**src/rtl/mem_unit_if.sv**
```systemverilog
// Byte-wide request/grant bus between the memory stage and the memory controller.
interface mem_unit_if;
  logic        ram_req;
  logic        ram_wr;
  logic [31:0] ram_a;
  logic [7:0]  ram_dout;
  logic [7:0]  ram_din;
  logic        ram_gnt;

  modport master (
    output ram_req,
    output ram_wr,
    output ram_a,
    output ram_dout,
    input  ram_din,
    input  ram_gnt
  );

  modport slave (
    input  ram_req,
    input  ram_wr,
    input  ram_a,
    input  ram_dout,
    output ram_din,
    output ram_gnt
  );
endinterface

```
**src/rtl/mem_unit.sv**
```systemverilog
// MEM stage: serialises loads/stores into byte accesses and stalls the pipe.
// Define MEM_FW_EN to enable the MEM->ID forwarding outputs.
module mem_unit (
  input  logic        clk,
  input  logic        rst,
  input  logic [31:0] rd_data_i,
  input  logic [4:0]  rd_addr_i,
  input  logic        rd_enable_i,
  input  logic        load_enable,
  input  logic        store_enable,
  input  logic [31:0] mem_addr,
  input  logic [3:0]  load_store_type,
  mem_unit_if.master  ram,
  output logic [31:0] rd_data_o,
  output logic [4:0]  rd_addr_o,
  output logic        rd_enable_o,
  output logic        stall_req,
  output logic        mem_fw,
  output logic [4:0]  mem_fw_addr,
  output logic [31:0] mem_fw_data
);

  localparam logic [3:0] EXE_LB  = 4'd0;
  localparam logic [3:0] EXE_LH  = 4'd1;
  localparam logic [3:0] EXE_LW  = 4'd2;
  localparam logic [3:0] EXE_LBU = 4'd3;
  localparam logic [3:0] EXE_LHU = 4'd4;
  localparam logic [3:0] EXE_SB  = 4'd5;
  localparam logic [3:0] EXE_SH  = 4'd6;
  localparam logic [3:0] EXE_SW  = 4'd7;

  typedef enum logic [1:0] {
    IDLE,
    ACCESS,
    WAIT_RD,
    DONE
  } state_t;

  state_t      state_q;
  state_t      state_d;
  logic [1:0]  k_q;
  logic [1:0]  last_q;
  logic [1:0]  last_d;
  logic        st_q;
  logic [3:0]  type_q;
  logic [31:0] addr_q;
  logic [31:0] wdata_q;
  logic [31:0] asm_q;
  logic        cap_q;
  logic [1:0]  cap_idx_q;
  logic [31:0] load_res;
  logic        req;
  logic        is_byte;
  logic        is_half;

  assign req = load_enable | store_enable;

  assign is_byte = (load_store_type == EXE_LB)
                 | (load_store_type == EXE_LBU)
                 | (load_store_type == EXE_SB);
  assign is_half = (load_store_type == EXE_LH)
                 | (load_store_type == EXE_LHU)
                 | (load_store_type == EXE_SH);

  always_comb begin
    last_d = 2'd3;
    unique case (1'b1)
      is_byte: last_d = 2'd0;
      is_half: last_d = 2'd1;
      default: last_d = 2'd3;
    endcase
  end

  always_ff @(posedge clk or posedge rst) begin
    if (rst) begin
      state_q   <= IDLE;
      k_q       <= '0;
      last_q    <= '0;
      st_q      <= 1'b0;
      type_q    <= '0;
      addr_q    <= '0;
      wdata_q   <= '0;
      asm_q     <= '0;
      cap_q     <= 1'b0;
      cap_idx_q <= '0;
    end else begin
      state_q <= state_d;
      cap_q   <= 1'b0;
      // read byte arrives one cycle after its grant
      if (cap_q)
        asm_q[{cap_idx_q, 3'b000} +: 8] <= ram.ram_din;
      case (state_q)
        IDLE: begin
          if (req) begin
            k_q     <= '0;
            last_q  <= last_d;
            st_q    <= store_enable;
            type_q  <= load_store_type;
            addr_q  <= mem_addr;
            wdata_q <= rd_data_i;
            asm_q   <= '0;
          end
        end
        ACCESS: begin
          if (ram.ram_gnt) begin
            k_q       <= k_q + 2'd1;
            cap_q     <= ~st_q;
            cap_idx_q <= k_q;
          end
        end
        default: ;
      endcase
    end
  end

  always_comb begin
    state_d = state_q;
    case (state_q)
      IDLE: begin
        if (req)
          state_d = ACCESS;
      end
      ACCESS: begin
        if (ram.ram_gnt && (k_q == last_q))
          state_d = st_q ? DONE : WAIT_RD;
      end
      WAIT_RD: state_d = DONE;
      DONE:    state_d = IDLE;
      default: state_d = IDLE;
    endcase
  end

  always_comb begin
    load_res = asm_q;
    case (type_q)
      EXE_LB:  load_res = {{24{asm_q[7]}}, asm_q[7:0]};
      EXE_LH:  load_res = {{16{asm_q[15]}}, asm_q[15:0]};
      EXE_LBU: load_res = {24'd0, asm_q[7:0]};
      EXE_LHU: load_res = {16'd0, asm_q[15:0]};
      default: load_res = asm_q;
    endcase
  end

  always_comb begin
    ram.ram_req  = 1'b0;
    ram.ram_wr   = 1'b0;
    ram.ram_a    = '0;
    ram.ram_dout = '0;
    rd_data_o    = '0;
    rd_addr_o    = '0;
    rd_enable_o  = 1'b0;
    stall_req    = 1'b0;
    if (!rst) begin
      case (state_q)
        IDLE: begin
          if (req) begin
            stall_req = 1'b1;
          end else begin
            rd_data_o   = rd_data_i;
            rd_addr_o   = rd_addr_i;
            rd_enable_o = rd_enable_i;
          end
        end
        ACCESS: begin
          stall_req    = 1'b1;
          ram.ram_req  = 1'b1;
          ram.ram_wr   = st_q;
          ram.ram_a    = addr_q + {30'd0, k_q};
          ram.ram_dout = wdata_q[{k_q, 3'b000} +: 8];
        end
        WAIT_RD: stall_req = 1'b1;
        DONE: begin
          rd_data_o   = st_q ? rd_data_i : load_res;
          rd_addr_o   = rd_addr_i;
          rd_enable_o = ~st_q & rd_enable_i;
        end
        default: ;
      endcase
    end
  end

`ifdef MEM_FW_EN
  assign mem_fw      = stall_req ? 1'b0  : rd_enable_o;
  assign mem_fw_addr = stall_req ? 5'd0  : rd_addr_o;
  assign mem_fw_data = stall_req ? 32'd0 : rd_data_o;
`else
  assign mem_fw      = 1'b0;
  assign mem_fw_addr = 5'd0;
  assign mem_fw_data = 32'd0;
`endif

endmodule

```
**src/flat_wrapper.sv**
```systemverilog
// flat-port wrapper written by rule: the top's interface ports become plain ports
module mem_unit_flat 
  (clk, rst, rd_data_i, rd_addr_i, rd_enable_i, load_enable, store_enable, mem_addr, load_store_type, rd_data_o, rd_addr_o, rd_enable_o, stall_req, mem_fw, mem_fw_addr, mem_fw_data, ram_ram_req, ram_ram_wr, ram_ram_a, ram_ram_dout, ram_ram_din, ram_ram_gnt);
  mem_unit_if ram_i ();
  input  logic clk;
  input  logic rst;
  input  logic [31:0] rd_data_i;
  input  logic [4:0] rd_addr_i;
  input  logic rd_enable_i;
  input  logic load_enable;
  input  logic store_enable;
  input  logic [31:0] mem_addr;
  input  logic [3:0] load_store_type;
  output logic [31:0] rd_data_o;
  output logic [4:0] rd_addr_o;
  output logic rd_enable_o;
  output logic stall_req;
  output logic mem_fw;
  output logic [4:0] mem_fw_addr;
  output logic [31:0] mem_fw_data;
  output wire logic [$bits(ram_i.ram_req)-1:0] ram_ram_req;
  output wire logic [$bits(ram_i.ram_wr)-1:0] ram_ram_wr;
  output wire logic [$bits(ram_i.ram_a)-1:0] ram_ram_a;
  output wire logic [$bits(ram_i.ram_dout)-1:0] ram_ram_dout;
  input wire logic [$bits(ram_i.ram_din)-1:0] ram_ram_din;
  input wire logic [$bits(ram_i.ram_gnt)-1:0] ram_ram_gnt;
  assign ram_ram_req = ram_i.ram_req;
  assign ram_ram_wr = ram_i.ram_wr;
  assign ram_ram_a = ram_i.ram_a;
  assign ram_ram_dout = ram_i.ram_dout;
  assign ram_i.ram_din = ram_ram_din;
  assign ram_i.ram_gnt = ram_ram_gnt;
  mem_unit u_core (.clk(clk), .rst(rst), .rd_data_i(rd_data_i), .rd_addr_i(rd_addr_i), .rd_enable_i(rd_enable_i), .load_enable(load_enable), .store_enable(store_enable), .mem_addr(mem_addr), .load_store_type(load_store_type), .ram(ram_i), .rd_data_o(rd_data_o), .rd_addr_o(rd_addr_o), .rd_enable_o(rd_enable_o), .stall_req(stall_req), .mem_fw(mem_fw), .mem_fw_addr(mem_fw_addr), .mem_fw_data(mem_fw_data));
endmodule
```
**config.mk**
```make
export PLATFORM = asap7
export DESIGN_NAME = mem_unit_flat
export DESIGN_NICKNAME = d
export VERILOG_FILES = /design/src/rtl/mem_unit_if.sv /design/src/rtl/mem_unit.sv /design/src/flat_wrapper.sv
export SDC_FILE = /design/constraint.sdc
export NUM_CORES = 1
export LEC_CHECK = 0
export BUFFER_PORTS_ARGS = -buffer_cell BUFx2_ASAP7_75t_R
export CORE_ASPECT_RATIO = 0.9
export CORE_UTILIZATION = 40
export CORNER = BC
export CTS_CLUSTER_SIZE = 10
export DETAILED_ROUTE_END_ITERATION = 8
export GPL_TIMING_DRIVEN = 0
export PLACE_DENSITY = 0.69
export REMOVE_ABC_BUFFERS = 1
export SYNTH_ARGS = -nofsm -noshare
export SYNTH_HDL_FRONTEND = slang
export SYNTH_SLANG_ARGS = --single-unit
```
**constraint.sdc**
```tcl
# times in ps, capacitances in fF
create_clock -name clk -period 400 [get_ports clk]
set_clock_uncertainty 20 [all_clocks]
set_input_delay 80 -clock clk [delete_from_list [all_inputs] [get_ports clk]]
set_output_delay 80 -clock clk [all_outputs]
set_load 5 [all_outputs]
```
**asap7_excerpts/config.mk**
```make
# Some lines of asap7/config.mk
# The design's config.mk overrides what is set with ?=.
export DONT_USE_CELLS          = *x1p*_ASAP7* *xp*_ASAP7*
export DONT_USE_CELLS          += SDF* ICG*
export MIN_ROUTING_LAYER       ?= M2
export MIN_CLK_ROUTING_LAYER   ?= M4
export MAX_ROUTING_LAYER       ?= M7
```
**asap7_excerpts/tech.lef**
```lef
# Some lines of asap7/lef/asap7_tech_1x_201209.lef
LAYER M2
  TYPE ROUTING ;
  DIRECTION HORIZONTAL ;
  WIDTH 0.018 ;
  PITCH 0.045 0.036 ;
END M2
LAYER M3
  TYPE ROUTING ;
  DIRECTION VERTICAL ;
  PITCH 0.036 ;
  WIDTH 0.018 ;
END M3
LAYER M4
  TYPE ROUTING ;
  DIRECTION HORIZONTAL ;
  PITCH 0.048 ;
  WIDTH 0.024 ;
END M4
LAYER M5
  TYPE ROUTING ;
  DIRECTION VERTICAL ;
  PITCH 0.048 ;
  WIDTH 0.024 ;
END M5
LAYER M6
  TYPE ROUTING ;
  DIRECTION HORIZONTAL ;
  PITCH 0.064 ;
  WIDTH 0.032 ;
END M6
LAYER M7
  TYPE ROUTING ;
  DIRECTION VERTICAL ;
  PITCH 0.064 ;
  WIDTH 0.032 ;
  TYPE ROUTING ;
  DIRECTION VERTICAL ;
END M7
# Some lines of asap7/lef/asap7sc7p5t_28_R_1x_220121a.lef
SITE asap7sc7p5t
  CLASS CORE ;
  SIZE 0.054 BY 0.270 ;
END asap7sc7p5t
```
**asap7_excerpts/setRC.tcl**
```tcl
# Some lines of asap7/setRC.tcl
# kohm/um and fF/um, for estimates until the routed wires are extracted.
set_layer_rc -layer M2 -resistance 4.62311E-02 -capacitance 1.84542E-01
set_layer_rc -layer M3 -resistance 3.63251E-02 -capacitance 1.53955E-01
set_layer_rc -layer M4 -resistance 2.03083E-02 -capacitance 1.89434E-01
set_layer_rc -layer M5 -resistance 1.93005E-02 -capacitance 1.71593E-01
set_layer_rc -layer M6 -resistance 1.18619E-02 -capacitance 1.76146E-01
set_layer_rc -layer M7 -resistance 1.25311E-02 -capacitance 1.47030E-01
set_wire_rc -signal -resistance 3.23151E-02 -capacitance 1.73323E-01
set_wire_rc -clock -resistance 5.13971E-02 -capacitance 1.44549E-01
```
**asap7_excerpts/cells.lib**
```liberty
/* An excerpt, not the whole library; the values are those that the flow read. Cells: for some kinds
   of gate, the type with the most instances after synthesis of the first run. It also covers part
   of the worst setup path after synthesis of the first run. Some of that path's arcs have their
   delay table, in full. Units and nominal conditions, the same in each file, are given once.
   Everything else is left out. */
/* asap7/lib/NLDM/asap7sc7p5t_AO_RVT_FF_nldm_211120.lib.gz */
library (asap7sc7p5t_AO_RVT_FF_nldm_211120) {
  delay_model : table_lookup;
  capacitive_load_unit (1,ff);
  leakage_power_unit : "1pW";
  time_unit : "1ps";
  voltage_unit : "1V";
  nom_temperature : 0;
  nom_voltage : 0.77;
  operating_conditions (PVT_0P77V_0C) {
    process : 1;
    temperature : 0;
    voltage : 0.77;
  }
  cell (AO21x1_ASAP7_75t_R) {
    area : 0.08748;
    leakage_power () {
      value : 82.0151;
    }
    pin (Y) {
      direction : output;
      function : "(A1 * A2) + (B)";
    }
    pin (A1) {
      direction : input;
      capacitance : 0.620008;
    }
    pin (A2) {
      direction : input;
      capacitance : 0.634173;
    }
    pin (B) {
      direction : input;
      capacitance : 0.634463;
    }
  }
}
/* asap7/lib/NLDM/asap7sc7p5t_INVBUF_RVT_FF_nldm_220122.lib.gz */
library (asap7sc7p5t_INVBUF_RVT_FF_nldm_211120) {
  lu_table_template (delay_template_7x7_x1) {
    variable_1 : input_net_transition;
    variable_2 : total_output_net_capacitance;
  }
  cell (BUFx2_ASAP7_75t_R) {
    area : 0.0729;
    leakage_power () {
      value : 86.9786;
    }
    pin (Y) {
      direction : output;
      function : "A";
    }
    pin (A) {
      direction : input;
      capacitance : 0.577042;
    }
  }
  cell (INVx1_ASAP7_75t_R) {
    area : 0.04374;
    pin (Y) {
      direction : output;
      function : "!A";
      timing () {
        related_pin : "A";
        timing_sense : negative_unate;
        timing_type : combinational;
        cell_rise (delay_template_7x7_x1) {
          index_1 ("5, 10, 20, 40, 80, 160, 320");
          index_2 ("0.72, 1.44, 2.88, 5.76, 11.52, 23.04, 46.08");
          values ( \
            "5.14806, 7.10554, 10.9386, 18.4988, 33.611, 63.8098, 124.057", \
            "6.61307, 8.77241, 12.5882, 20.1878, 35.2695, 65.3812, 125.717", \
            "8.68634, 11.5546, 16.0743, 23.6779, 38.7117, 68.7532, 129.057", \
            "11.5826, 15.3862, 21.4407, 30.6086, 45.8807, 76.0423, 136.01", \
            "15.5679, 20.7902, 28.861, 41.2033, 59.6935, 89.9615, 149.886", \
            "21.3729, 28.3053, 39.0587, 55.8996, 80.5968, 117.616, 178.899", \
            "30.1036, 39.2435, 53.6985, 75.924, 109.691, 159.007, 233.942" \
          );
        }
      }
    }
    pin (A) {
      direction : input;
      capacitance : 0.683716;
    }
  }
}
/* asap7/lib/NLDM/asap7sc7p5t_OA_RVT_FF_nldm_211120.lib.gz */
library (asap7sc7p5t_OA_RVT_FF_nldm_211120) {
  cell (OA21x2_ASAP7_75t_R) {
    area : 0.10206;
    leakage_power () {
      value : 118.393;
    }
    pin (Y) {
      direction : output;
      function : "(A1 * B) + (A2 * B)";
    }
    pin (A1) {
      direction : input;
      capacitance : 0.618357;
    }
    pin (A2) {
      direction : input;
      capacitance : 0.64849;
    }
    pin (B) {
      direction : input;
      capacitance : 0.636321;
    }
  }
}
/* asap7/lib/NLDM/asap7sc7p5t_SIMPLE_RVT_FF_nldm_211120.lib.gz */
library (asap7sc7p5t_SIMPLE_RVT_FF_nldm_250407) {
  lu_table_template (delay_template_7x7) {
    variable_1 : input_net_transition;
    variable_2 : total_output_net_capacitance;
  }
  cell (AND3x1_ASAP7_75t_R) {
    area : 0.08748;
    pin (Y) {
      direction : output;
      function : "(A * B * C)";
      timing () {
        related_pin : "A";
        timing_sense : positive_unate;
        timing_type : combinational;
        cell_rise (delay_template_7x7) {
          index_1 ("5, 10, 20, 40, 80, 160, 320");
          index_2 ("0.72, 1.44, 2.88, 5.76, 11.52, 23.04, 46.08");
          values ( \
            "16.0344, 18.6404, 23.0903, 31.0843, 46.3355, 76.5464, 136.823", \
            "17.3127, 19.9042, 24.3472, 32.3537, 47.6155, 77.8285, 138.107", \
            "19.8466, 22.4517, 26.9087, 34.9106, 50.1874, 80.3965, 140.697", \
            "23.2598, 25.891, 30.4629, 38.6268, 53.9673, 84.1819, 144.492", \
            "28.0943, 30.7526, 35.2763, 43.4149, 58.9087, 89.3045, 149.595", \
            "34.8629, 37.6854, 42.2992, 50.426, 65.7889, 96.2693, 156.899", \
            "44.3464, 47.5245, 52.4611, 60.7998, 76.2058, 106.644, 167.15" \
          );
        }
      }
    }
    pin (A) {
      direction : input;
      capacitance : 0.653322;
    }
    pin (B) {
      direction : input;
      capacitance : 0.612447;
    }
    pin (C) {
      direction : input;
      capacitance : 0.645417;
    }
  }
  cell (NAND2x1_ASAP7_75t_R) {
    area : 0.08748;
    cell_leakage_power : 73.0228;
    leakage_power () {
      value : 73.0228;
    }
    pin (Y) {
      direction : output;
      function : "(!A) + (!B)";
    }
    pin (A) {
      direction : input;
      capacitance : 1.07898;
    }
    pin (B) {
      direction : input;
      capacitance : 1.08055;
    }
  }
}
/* asap7/lib/NLDM/asap7sc7p5t_SEQ_RVT_FF_nldm_220123.lib */
library (asap7sc7p5t_SEQ_RVT_FF_nldm_220123) {
  cell (DFFASRHQNx1_ASAP7_75t_R) {
    area : 0.37908;
    leakage_power () {
      value : 190.671;
    }
    pin (QN) {
      direction : output;
      function : "IQN";
    }
    pin (CLK) {
      direction : input;
      capacitance : 0.503152;
    }
    pin (D) {
      direction : input;
      capacitance : 0.623429;
    }
    pin (RESETN) {
      direction : input;
      capacitance : 0.802909;
    }
    pin (SETN) {
      direction : input;
      capacitance : 1.16446;
    }
    ff (IQN,IQNN) {
      clear : "!SETN";
      clocked_on : "CLK";
      next_state : "!D";
      preset : "!RESETN";
    }
  }
}
```
; ---- Use of the excerpt's cells after synthesis of the first run
[synth_cells_by_type]
columns = cell_type, n, area_um2
row1 = NAND2x1, 146, 12.772
row2 = DFFASRHQNx1, 110, 41.699
row3 = BUFx2, 91, 6.634
row4 = OA21x2, 81, 8.267
row5 = AO21x1, 57, 4.986
row6 = INVx1, 40, 1.750
row7 = AND3x1, 26, 2.274
row8 = other types (27), 236, 28.533
row9 = all cells, 787, 106.915

; ---- Worst setup path after synthesis of the first run, arc by arc
; Ideal clock, no wire load.
[synth_launch]
path_kind = input port to output port
input_arrival_ps = 80.0
[synth_path_arcs]
columns = cell_type, pins, edge_in_out, input_slew_ps, fanout, output_load_fF, cell_delay_ps
row1 = BUFx3, A->Y, fall->fall, 0.0, 10, 10.40, 18.8
row2 = INVx1, A->Y, fall->rise, 20.2, 8, 5.94, 24.2
row3 = BUFx2, A->Y, rise->rise, 38.1, 119, 93.50, 142.9
row4 = AND3x1, A->Y, rise->rise, 281.9, 1, 5.00, 56.1
[synth_path_end]
arrival_time_ps = 322.0
required_ps = 300.0
setup_slack_ps = -22.0

==> parameters.txt, run 1 <==
Parameter                              Value

Clocking
  CTS buffer count ... 9
  CTS tree ... built
  Total number of clock tree sinks ... 110
  Maximum clock insertion buffer count ... 2
  Buffer type at the clock tree root ... BUFx4_ASAP7_75t_R
  Clock transition at the register clock pins on the worst setup and hold paths after CTS ... 26 ps
  Maximum level of the CTS H-tree ... 3
  Clock insertion delay at the later pin of the skew report ... 50 ps

Final layout
  Number of nets at the end of the flow ... 1143
  Number of inserted diodes ... 0
  Ratio of cells with drive above 1 in the final layout ... 39.8%
  Post-Layout Cell Count ... 1173
  Final standard cell utilization of the core ... 48.9%
  Synthesis-to-finish area growth ... 20.9%
  Area of combinational cells with multiple inputs ... 56.4 um^2
  Fillers ... 1435
  Storage cell area ... 41.7 um^2

Place
  Setup slack at placement ... -152 ps
  Detailed placer's ending HPWL ... 1.95 mm
  Count of buffers inserted at the top-level ports ... 167
  Routability-driven placement congestion ratio ... 0.562
  Placed Cells ... 1127

Detailed routing
  M4 layer wire length in the routed design ... 300 um
  Routed vias ... 8494
  Vias per Instance ... 7.24
  Router iterations before antenna repair ... 4
  Number of remaining DRC errors ... 0
  M2 Wirelength ... 1.01 mm
  Remaining antenna violation count ... 0
  Detail-routed net length per standard cell ... 2.33 um
  Number of violations reported at the end of detailed-routing iteration 0 ... 159
  WL final ... 2.73 mm
  Routed wire length on M3 ... 1.23 mm

Critical path
  Worst R2R Path Depth ... 5
  Count of buffering cells on the critical path with inverters included ... 5
  Category of the worst setup path capture point ... output port
  Data required, critical path ... 300 ps
  Chain of cells forming the critical path ... BUFx4f, INVx8, BUFx16f, NAND2x2, INVx6, OA211x2, BUFx2
  Critical setup path kind ... primary input to output port
  WP depth ... 7
  Signal arrival time at the worst endpoint ... 294 ps
  Peak per-stage delay on the critical path ... 36 ps
  Slowest cell on the critical path ... NAND2x2_ASAP7_75t_R
  CP Launch Type ... primary input
  Gate family responsible for the most delay along the worst path ... buffers and inverters
  Crit path max fanout ... 57

Timing
  Smallest setup slack after layout ... 6.18 ps
  Setup total negative slack ... 0 ps
  Transition time at the pin with the least slew margin ... 133 ps
  Unrepaired setup endpoints after global routing ... false
  Count of final hold-check violations ... 0
  Fin crit period ... 394 ps
  Max Transition Viols Final ... 0
  Rel. slew slack ... 58.4%
  Fmax ... 2540 MHz
  Final clock period utilization by the worst path ... 98.5%
  Number of setup violations in the final report ... 0

Global routing
  Remaining global-route overflow ... 0
  Global-route total usage across every layer ... 9.47%
  Vias in the first global route ... 7627
  First-pass GRT wire length ... 4.05 mm
  Maximum number of pins on one net before global-route repair ... 58

Power
  IR drop worst, VDD ... 4.03 mV
  Power density over the cells ... 21300 mW/mm^2
  Leakage power ... 68.5 nW

Floorplanning
  Starting Density ... 40.5%
  FP Rows ... 57
  Die Area ... 337 um^2
  Die X ... 19.2 um
  Num ports ... 206
  Area of the core ... 264 um^2
  Chip height ... 17.5 um

Logic synthesis
  Per-instance average area after synthesis ... 0.136 um^2
  Unique masters post-synth ... 34
  Warning count from the yosys run ... 1
  Top FF cell, synth ... DFFASRHQNx1_ASAP7_75t_R
  Flop and latch count out of synthesis ... 110
  Async set or reset register ratio after synthesis ... 100%
  Mapped cell area ... 107 um^2
  Cell type with the largest total area after synthesis ... DFFASRHQNx1_ASAP7_75t_R
  Top cells by area in the synthesized netlist ... DFFASRHQNx1_ASAP7_75t_R (39%), NAND2x1_ASAP7_75t_R (12%), OA21x2_ASAP7_75t_R (7.7%), BUFx2_ASAP7_75t_R (6.2%), OA211x2_ASAP7_75t_R (5.9%)
  Number of cells produced by synthesis ... 787
  Share of the synthesized area in the top cell type ... 39.0%
  Sequential cell area fraction in the yosys report ... 39.0%

Hold path
  Hold Path Stages ... 2
  Min-Delay Path Class ... primary input to register

Job
  Number of violations of the max-capacitance limit ... 0

Status
  Outcome ... finished, final reports clean
placed cells by master, fill, tap and decap left out, types with 2 or more instances in the layout:
master / netlist / layout
BUFx2_ASAP7_75t_R: 91 / 166
AOI211x1_ASAP7_75t_R: 3 / 3
XNOR2x2_ASAP7_75t_R: 6 / 6
DFFASRHQNx1_ASAP7_75t_R: 110 / 110
AO31x2_ASAP7_75t_R: 18 / 18
AND3x1_ASAP7_75t_R: 26 / 26
TIELOx1_ASAP7_75t_R: 1 / 38
OR4x1_ASAP7_75t_R: 8 / 8
OA21x2_ASAP7_75t_R: 81 / 82
AND2x2_ASAP7_75t_R: 19 / 19
BUFx4_ASAP7_75t_R: 0 / 9
OR2x2_ASAP7_75t_R: 8 / 8
AO21x1_ASAP7_75t_R: 57 / 56
INVx3_ASAP7_75t_R: 0 / 2
BUFx12_ASAP7_75t_R: 0 / 3
OR5x1_ASAP7_75t_R: 6 / 5
OAI21x1_ASAP7_75t_R: 14 / 14
AO32x1_ASAP7_75t_R: 17 / 17
OR3x1_ASAP7_75t_R: 21 / 21
NAND2x1_ASAP7_75t_R: 146 / 145
BUFx16f_ASAP7_75t_R: 0 / 5
XOR2x2_ASAP7_75t_R: 4 / 4
INVx1_ASAP7_75t_R: 40 / 38
BUFx3_ASAP7_75t_R: 4 / 25
AOI21x1_ASAP7_75t_R: 31 / 31
INVx4_ASAP7_75t_R: 0 / 3
AOI221x1_ASAP7_75t_R: 2 / 2
BUFx6f_ASAP7_75t_R: 2 / 3
OA211x2_ASAP7_75t_R: 54 / 54
BUFx12f_ASAP7_75t_R: 0 / 2
NOR2x1_ASAP7_75t_R: 9 / 9
NAND2x2_ASAP7_75t_R: 0 / 2
TIEHIx1_ASAP7_75t_R: 1 / 110
synthesized netlist by cell type (8+ instances only):
| library cell | count |
|---|---|
| NAND2x1_ASAP7_75t_R | 146 |
| DFFASRHQNx1_ASAP7_75t_R | 110 |
| BUFx2_ASAP7_75t_R | 91 |
| OA21x2_ASAP7_75t_R | 81 |
| AO21x1_ASAP7_75t_R | 57 |
| OA211x2_ASAP7_75t_R | 54 |
| INVx1_ASAP7_75t_R | 40 |
| AOI21x1_ASAP7_75t_R | 31 |
| AND3x1_ASAP7_75t_R | 26 |
| OR3x1_ASAP7_75t_R | 21 |
| AND2x2_ASAP7_75t_R | 19 |
| AO31x2_ASAP7_75t_R | 18 |
| AO32x1_ASAP7_75t_R | 17 |
| OAI21x1_ASAP7_75t_R | 14 |
| NOR2x1_ASAP7_75t_R | 9 |
| OR2x2_ASAP7_75t_R | 8 |
| OR4x1_ASAP7_75t_R | 8 |
worst reg2reg max path, delay by kind of cell, from the launching register on:
kind            cells  stage delay [ps]
buf+inv             2               72
compound gates      2               97
simple gates        1               39
flops               1               53
metrics by stage:
step / hold WS [ps] / total power [mW] / instance area, um^2
4_1_cts: 19.2 / 2.72 / 128
3_5_place_dp: 22.3 / 2.46 / 124
6_report: 18.5 / 2.75 / 129
3_3_place_gp: 21.9 / 2.51 / 122
5_1_grt: 16.6 / 2.84 / 129
2_1_floorplan: 18.4 / 2.22 / 106
final cells by class:
class	count	share of cell area, %
Tap cell	114	2.57
Tie cell	148	5.01
Clock buffer	11	1.03
Timing Repair Buffer	205	13.7
Inverter	40	1.49
Multi-Input combinational cell	540	43.7
Timing Repair inverter	2	0.135
Sequential cell	110	32.3
Clock inverter	3	0.181
timing repair:
action                     in CTS  in global routing
hold endpoints to repair        0                  0
resized for setup              14                  1
pin swaps                       0                  5
cloned                          1                  3
setup buffers                  13                 15
setup endpoints to repair      74                 47
hold buffers                    0                  0
logic make-up (layout without fill, tap and decap cells):
| family | Yosys count | after routing | synth area share, % |
|---|---|---|---|
| XOR/XNOR | 10 | 10 | 1.50 |
| AO/OA/AOI/OAI | 279 | 280 | 30.1 |
| buffers and inverters | 137 | 261 | 8.44 |
| other | 2 | 148 | 0.0818 |
| flip-flops | 110 | 110 | 39.0 |
| AND/OR/NAND/NOR | 249 | 250 | 20.9 |
registers in the layout (all words and copies together), names as in the netlist:
name / cells
u_core.addr_q: 32
u_core.asm_q: 32
u_core.cap_idx_q: 2
u_core.cap_q: 1
u_core.k_q: 2
u_core.last_q: 2
u_core.st_q: 1
u_core.state_q: 2
u_core.type_q: 4
u_core.wdata_q: 32
where the power goes:
part           leakage [nW]  switching [mW]  internal [mW]
Sequential             12.9           0.196          0.667
Clock                  1.23           0.137         0.0867
Combinational          54.4           0.866          0.796
Total                  68.5            1.20           1.55
final timing paths:
check | from | to | slack (ps)
max | rst | ram_ram_a[9] | 6
min | mem_addr[7] | u_core.addr_q[7] | 18
max reg2reg | u_core.state_q[1] | u_core.asm_q[8] | 114
min reg2reg | u_core.last_q[0] | u_core.last_q[0] | 23
max in group asynchronous | rst | u_core.wdata_q[15] | 231
min in group asynchronous | rst | u_core.asm_q[29] | 29
layer usage:
| layer | vias to the layer above | global-route usage (%) |
|---|---|---|
| M7 | - | 0 |
| M6 | 2 | 0 |
| M5 | 2 | 3.93 |
| M4 | 164 | 2.69 |
| M3 | 642 | 17.6 |
| M2 | 4584 | 22.7 |
| M1 | 3100 | - |
(Power assumes the default switching activity.)
==> inputs of run 2 (changes only) <==
--- a/config.mk
+++ b/config.mk
@@ -12,6 +12,7 @@
 export CTS_CLUSTER_SIZE = 10
 export DETAILED_ROUTE_END_ITERATION = 8
 export GPL_TIMING_DRIVEN = 0
+export HOLD_SLACK_MARGIN = 5.0
 export PLACE_DENSITY = 0.69
 export REMOVE_ABC_BUFFERS = 1
 export SYNTH_ARGS = -nofsm -noshare
==> constraint.sdc (replaced) <==
# times in ps, capacitances in fF
create_clock -name clk -period 400 [get_ports clk]
set_clock_uncertainty 20 [all_clocks]
set_input_delay 40 -clock clk [delete_from_list [all_inputs] [get_ports clk]]
set_output_delay 40 -clock clk [all_outputs]
set_load 5 [all_outputs]
==> parameters.txt, run 2 (same netlist as run 1, synthesis figures left out) <==
Parameter                              Value

Final layout
  Most frequent cells in the layout ... BUFx2_ASAP7_75t_R (354), NAND2x1_ASAP7_75t_R (144), DFFASRHQNx1_ASAP7_75t_R (110), TIEHIx1_ASAP7_75t_R (110), OA21x2_ASAP7_75t_R (82)
  Largest regs ... u_core.addr_q (32), u_core.asm_q (32), u_core.wdata_q (32)
  Fillers ... 1420 (-1.0%)
  Number of inserted diodes ... 0 (unchanged)
  Post-route cell area ... 141 um^2 (+9.0%)
  Number of nets at the end of the flow ... 1310 (+15%)
  Synthesis-to-finish area growth ... 31.8%
  Ratio of cells with drive above 1 in the final layout ... 48.0% (+8.1 points)
  Area of combinational cells with multiple inputs ... 56.3 um^2 (-0.21%)
  Most common library cell in the layout ignoring fill and taps ... BUFx2_ASAP7_75t_R
  Storage cell area ... 41.7 um^2 (unchanged)

Critical path
  CP Launch Type ... primary input
  Signal arrival time at the worst endpoint ... 330 ps (+36 ps)
  Crit path max fanout ... 57 (unchanged)
  Peak per-stage delay on the critical path ... 44 ps (+8 ps)
  Gate family responsible for the most delay along the worst path ... buffers and inverters
  Slowest cell on the critical path ... BUFx2_ASAP7_75t_R
  Count of buffering cells on the critical path with inverters included ... 5 (unchanged)
  Critical setup path kind ... primary input to output port
  Chain of cells forming the critical path ... BUFx2, INVx5, BUFx16f, NAND2x2, INVx4, OA211x2, BUFx2
  Category of the worst setup path capture point ... output port
  Library cell appearing most often on the critical path ... BUFx2_ASAP7_75t_R
  Data required, critical path ... 340 ps (+40 ps)

Detailed routing
  Remaining antenna violation count ... 0 (unchanged)
  Number of remaining DRC errors ... 0 (unchanged)
  Number of violations reported at the end of detailed-routing iteration 0 ... 205 (+29%)
  Routed vias ... 9335 (+9.9%)
  Routed wire length on M3 ... 1.31 mm (+6.3%)
  WL final ... 2.79 mm (+2.1%)
  Vias per Instance ... 6.97 (-3.8%)
  Detail-routed net length per standard cell ... 2.08 um (-11%)
  M4 layer wire length in the routed design ... 295 um (-1.7%)
  Router iterations before antenna repair ... 4 (unchanged)
  M2 Wirelength ... 1.02 mm (+1.1%)

Clocking
  Total number of clock tree sinks ... 110 (unchanged)
  Clock insertion delay at the later pin of the skew report ... 50 ps (about the same)
  Maximum clock insertion buffer count ... 2 (unchanged)
  Maximum level of the CTS H-tree ... 3 (unchanged)
  CTS buffer count ... 9 (unchanged)
  Clock transition at the register clock pins on the worst setup and hold paths after CTS ... 24 ps (-2 ps)
  CTS tree ... built
  Buffer type at the clock tree root ... BUFx4_ASAP7_75t_R

Timing
  Final clock period utilization by the worst path ... 97.6% (-0.88 points)
  Max Transition Viols Final ... 0 (unchanged)
  Transition time at the pin with the least slew margin ... 165 ps (+32.2 ps)
  Fin crit period ... 390 ps (-3.53 ps)
  Number of setup violations in the final report ... 0 (unchanged)
  Rel. slew slack ... 48.4% (-10 points)
  Count of final hold-check violations ... 0 (unchanged)
  Fmax ... 2560 MHz (+0.90%)
  Unrepaired setup endpoints after global routing ... false

Floorplanning
  Die X ... 19.2 um (unchanged)
  Starting Density ... 40.5% (unchanged)
  Num ports ... 206 (unchanged)
  FP Rows ... 57 (unchanged)
  Chip height ... 17.5 um (unchanged)
  Area of the core ... 264 um^2 (unchanged)
  Die Area ... 337 um^2 (unchanged)

Global routing
  Vias in the first global route ... 8440 (+11%)
  First-pass GRT wire length ... 4.23 mm (+4.6%)
  Maximum number of pins on one net before global-route repair ... 58 (unchanged)
  Global-route total usage across every layer ... 9.75% (+0.28 points)
  Remaining global-route overflow ... 0 (unchanged)

Place
  Count of buffers inserted at the top-level ports ... 167 (unchanged)
  Area post-placement ... 124 um^2 (unchanged)
  Detailed placer's ending HPWL ... 1.95 mm (unchanged)
  Routability-driven placement congestion ratio ... 0.562 (unchanged)

Hold path
  Min-Delay Path Class ... primary input to register

Power
  Post-route total power ... 2.81 mW (+2.3%)
  Leakage power ... 74.5 nW (+8.8%)
  Power density over the cells ... 20000 mW/mm^2 (-6.2%)
  IR drop worst, VDD ... 3.86 mV (-4.2%)

Status
  Outcome ... finished, final reports clean

Job
  Number of violations of the max-capacitance limit ... 0 (unchanged)
==> run 2: per-layer routing <==
| metal | global-route usage (%) | up-vias |
|---|---|---|
| M7 | 0 | - |
| M6 | 0 | 2 |
| M5 | 3.21 | 2 |
| M4 | 2.37 | 176 |
| M3 | 19.2 | 708 |
| M2 | 23.1 | 5014 |
| M1 | - | 3433 |
==> run 2: layout make-up <==
type,instances,area share (%)
multi-input cells,539,40.0
inverters,40,1.31
clock inverters,3,0.166
repair buffers,375,21.1
clock buffers,11,0.942
flip-flops and latches,110,29.6
tie cells,148,4.59
well taps,114,2.36
==> run 2: repair_timing <==
action / 4_1_cts / 5_1_grt
hold endpoints to repair: 109 / 5
pin swaps: 0 / 1
resized for setup: 4 / 3
cloned: 0 / 1
setup buffers: 4 / 7
hold buffers: 182 / 5
endpoints found under the setup margin: 50 / 31
==> run 2: worst paths after layout <==
check / startpoint / end / slack, ps / cells after the start
worst max-delay path: rst / ram_ram_a[9] / 10 / 7
worst min-delay path: rd_data_i[23] / u_core.wdata_q[23] / 7 / 4
worst max register to register: u_core.state_q[1] / u_core.addr_q[23] / 107 / 7
worst min register to register: u_core.last_q[0] / u_core.last_q[0] / 22 / 1
max in group asynchronous: rst / u_core.wdata_q[15] / 239 / 4
min in group asynchronous: rst / u_core.asm_q[29] / 12 / 2
==> run 2: worst reg2reg max path: stages (launching register included) <==
cell                     delay, ps
DFFASRHQNx1_ASAP7_75t_R         53
AND2x2_ASAP7_75t_R              38
OAI21x1_ASAP7_75t_R             60
BUFx16f_ASAP7_75t_R             39
BUFx16f_ASAP7_75t_R             27
NAND2x1_ASAP7_75t_R             16
OA21x2_ASAP7_75t_R              17
BUFx2_ASAP7_75t_R               13
==> run 2: power breakdown <==
| group | internal, mW | switching, mW |
|---|---|---|
| logic | 0.845 | 0.861 |
| registers | 0.667 | 0.216 |
| clock network | 0.0866 | 0.137 |
| total | 1.60 | 1.21 |
==> run 2: stage by stage <==
stage	TNS (ps)	instances	setup WS [ps]	utilization [%]	hold WS, ps
6_report	0	1340	9.70	53.3	6.54
5_1_grt	0	1340	2.19	53.3	5.09
4_1_cts	0	1327	1.10	52.9	5.07
3_5_place_dp	-1505	1127	-71.9	47.1	22.3
3_3_place_gp	-42303	1117	-451	46.0	21.9
2_1_floorplan	-18903	836	-224	-	18.4
==> inputs of run 3 (changes only) <==
--- a/config.mk
+++ b/config.mk
@@ -5,8 +5,8 @@
 export SDC_FILE = /design/constraint.sdc
 export NUM_CORES = 1
 export LEC_CHECK = 0
+export ABC_AREA = 0
 export BUFFER_PORTS_ARGS = -buffer_cell BUFx2_ASAP7_75t_R
-export CORE_ASPECT_RATIO = 0.9
 export CORE_UTILIZATION = 40
 export CORNER = BC
 export CTS_CLUSTER_SIZE = 10
==> parameters.txt, run 3 (same netlist as run 1, synthesis figures left out) <==
Parameter                              Value

Final layout
  Post-Layout Cell Count ... 1386 (+3.4%)
  Post-route cell area ... 145 um^2 (+3.0%)
  Most frequent cells in the layout ... BUFx2_ASAP7_75t_R (394), NAND2x1_ASAP7_75t_R (145), DFFASRHQNx1_ASAP7_75t_R (110), TIEHIx1_ASAP7_75t_R (110), OA21x2_ASAP7_75t_R (82)
  Largest regs ... u_core.addr_q (32), u_core.asm_q (32), u_core.wdata_q (32)
  Most common library cell in the layout ignoring fill and taps ... BUFx2_ASAP7_75t_R
  Synthesis-to-finish area growth ... 35.7%
  Ratio of cells with drive above 1 in the final layout ... 49.5% (+1.6 points)
  Fillers ... 1430 (+0.70%)
  Number of nets at the end of the flow ... 1348 (+2.9%)
  Number of inserted diodes ... 0 (unchanged)
  Final standard cell utilization of the core ... 54.9% (+1.6 points)

Place
  Routability-driven placement congestion ratio ... 0.538 (-4.2%)
  Setup slack at placement ... -61.8 ps (+10.1 ps)
  Area post-placement ... 125 um^2 (+0.26%)
  Detailed placer's ending HPWL ... 1.95 mm (+0.31%)
  Count of buffers inserted at the top-level ports ... 167 (unchanged)
  Placed Cells ... 1134 (+0.62%)

Timing
  Fin Hold WS ... 7.08 ps (+0.540 ps)
  Number of setup violations in the final report ... 0 (unchanged)
  Max Transition Viols Final ... 0 (unchanged)
  Transition time at the pin with the least slew margin ... 176 ps (+10.4 ps)
  Smallest setup slack after layout ... 8.80 ps (-0.907 ps)
  Rel. slew slack ... 45.1% (-3.3 points)
  Unrepaired setup endpoints after global routing ... false
  Setup total negative slack ... 0 ps (unchanged)
  Count of final hold-check violations ... 0 (unchanged)
  Fin crit period ... 391 ps (+0.907 ps)
  Fmax ... 2560 MHz (-0.23%)
  Final clock period utilization by the worst path ... 97.8% (+0.23 points)

Detailed routing
  M4 layer wire length in the routed design ... 286 um (-3.1%)
  Number of remaining DRC errors ... 0 (unchanged)
  WL final ... 2.81 mm (+0.61%)
  Routed wire length on M3 ... 1.39 mm (+6.0%)
  Detail-routed net length per standard cell ... 2.03 um (-2.7%)
  Number of violations reported at the end of detailed-routing iteration 0 ... 208 (+1.5%)
  M2 Wirelength ... 1.03 mm (+0.20%)
  Vias per Instance ... 6.70 (-3.8%)
  Routed vias ... 9292 (-0.46%)
  Remaining antenna violation count ... 0 (unchanged)
  Router iterations before antenna repair ... 3 (-1)

Status
  Outcome ... finished, final reports clean

Global routing
  Remaining global-route overflow ... 0 (unchanged)
  First-pass GRT wire length ... 4.36 mm (+2.9%)
  Global-route total usage across every layer ... 9.86% (+0.11 points)
  Maximum number of pins on one net before global-route repair ... 52 (-10%)
  Vias in the first global route ... 8573 (+1.6%)

Clocking
  CTS buffer count ... 9 (unchanged)
  Clock insertion delay at the later pin of the skew report ... 54 ps (+4 ps)
  Buffer type at the clock tree root ... BUFx4_ASAP7_75t_R
  Clock transition at the register clock pins on the worst setup and hold paths after CTS ... 30 ps (+6 ps)
  Maximum level of the CTS H-tree ... 3 (unchanged)
  Total number of clock tree sinks ... 110 (unchanged)
  Maximum clock insertion buffer count ... 2 (unchanged)
  CTS tree ... built

Critical path
  CP Launch Type ... register
  Critical setup path kind ... register to output port
  Category of the worst setup path capture point ... output port
  Worst R2R Path Depth ... 9 (+2)
  Data required, critical path ... 340 ps (about the same)
  Crit path max fanout ... 19 (-67%)
  Signal arrival time at the worst endpoint ... 331 ps (about the same)

Floorplanning
  Area of the core ... 264 um^2 (about the same)
  Die X ... 18.3 um (-4.6%)
  Num ports ... 206 (unchanged)
  Starting Density ... 40.5% (about the same)
  Chip height ... 18.3 um (+4.8%)
  FP Rows ... 60 (+5.3%)
  Die Area ... 337 um^2 (about the same)

Power
  Power density over the cells ... 20100 mW/mm^2 (+0.55%)
  Leakage power ... 76.8 nW (+3.0%)
  Post-route total power ... 2.91 mW (+3.6%)
  IR drop worst, VDD ... 7.09 mV (+84%)

Hold path
  Hold Path Stages ... 4 (unchanged)
  Min-Delay Path Class ... primary input to register

Job
  Number of violations of the max-capacitance limit ... 0 (unchanged)
run 3: cell types whose count changed in the layout (fill, tap and decap cells not counted), sizes merged:
| cell | delta |
|---|---|
| BUF | +36 |
| CKINVDC | +5 |
| INV | -1 |
run 3: report_power, final:
part | internal, mW | total [mW] | switching (mW)
logic | 0.897 | 1.78 | 0.881
registers | 0.667 | 0.881 | 0.214
clock network | 0.0778 | 0.254 | 0.176
total | 1.64 | 2.91 | 1.27
run 3: worst max-delay path, stage by stage (launching register included):
cell and delay (ps):
DFFASRHQNx1_ASAP7_75t_R 86, AND4x1_ASAP7_75t_R 30, AOI21x1_ASAP7_75t_R 38, OA21x2_ASAP7_75t_R 50, AO31x2_ASAP7_75t_R 25, AOI21x1_ASAP7_75t_R 10, BUFx2_ASAP7_75t_R 25
run 3: routing by layer:
layer | global-route usage, % | up-vias | share of wire (%)
M1 | - | 3510 | -
M2 | 22.9 | 5069 | 37
M3 | 20.2 | 592 | 49
M4 | 2.62 | 121 | 10
M5 | 2.53 | 0 | 3.8
M6 | 0 | 0 | 0
M7 | 0 | - | 0
run 3: worst paths after layout:
path,endpoint,startpoint,slack (ps)
setup / recovery,rd_data_o[29],u_core.type_q[3],9
hold / removal,u_core.type_q[0],load_store_type[0],7
setup reg to reg,u_core.addr_q[7],u_core.state_q[1],108
hold reg to reg,u_core.cap_idx_q[0],u_core.cap_idx_q[0],27
max in group asynchronous,u_core.asm_q[15],rst,247
min in group asynchronous,u_core.cap_q,rst,15
run 3: area by class of cell:
type | instances | area (um^2) | area share [%]
Clock inverter | 7 | 1.95 | 1.35
Tap cell | 120 | 3.50 | 2.41
Tie cell | 148 | 6.47 | 4.46
Timing Repair Buffer | 413 | 32.5 | 22.4
Multi-Input combinational cell | 539 | 56.3 | 38.8
Clock buffer | 9 | 0.919 | 0.633
Sequential cell | 110 | 41.7 | 28.7
Inverter | 40 | 1.84 | 1.27
run 3: timing repair:
action                                 4_1_cts  5_1_grt
endpoints found under the hold margin      109       12
hold buffers                               215       12
setup endpoints to repair                   58       18
cloned                                       1        0
gates resized for setup                      3        2
setup buffers                                4        4
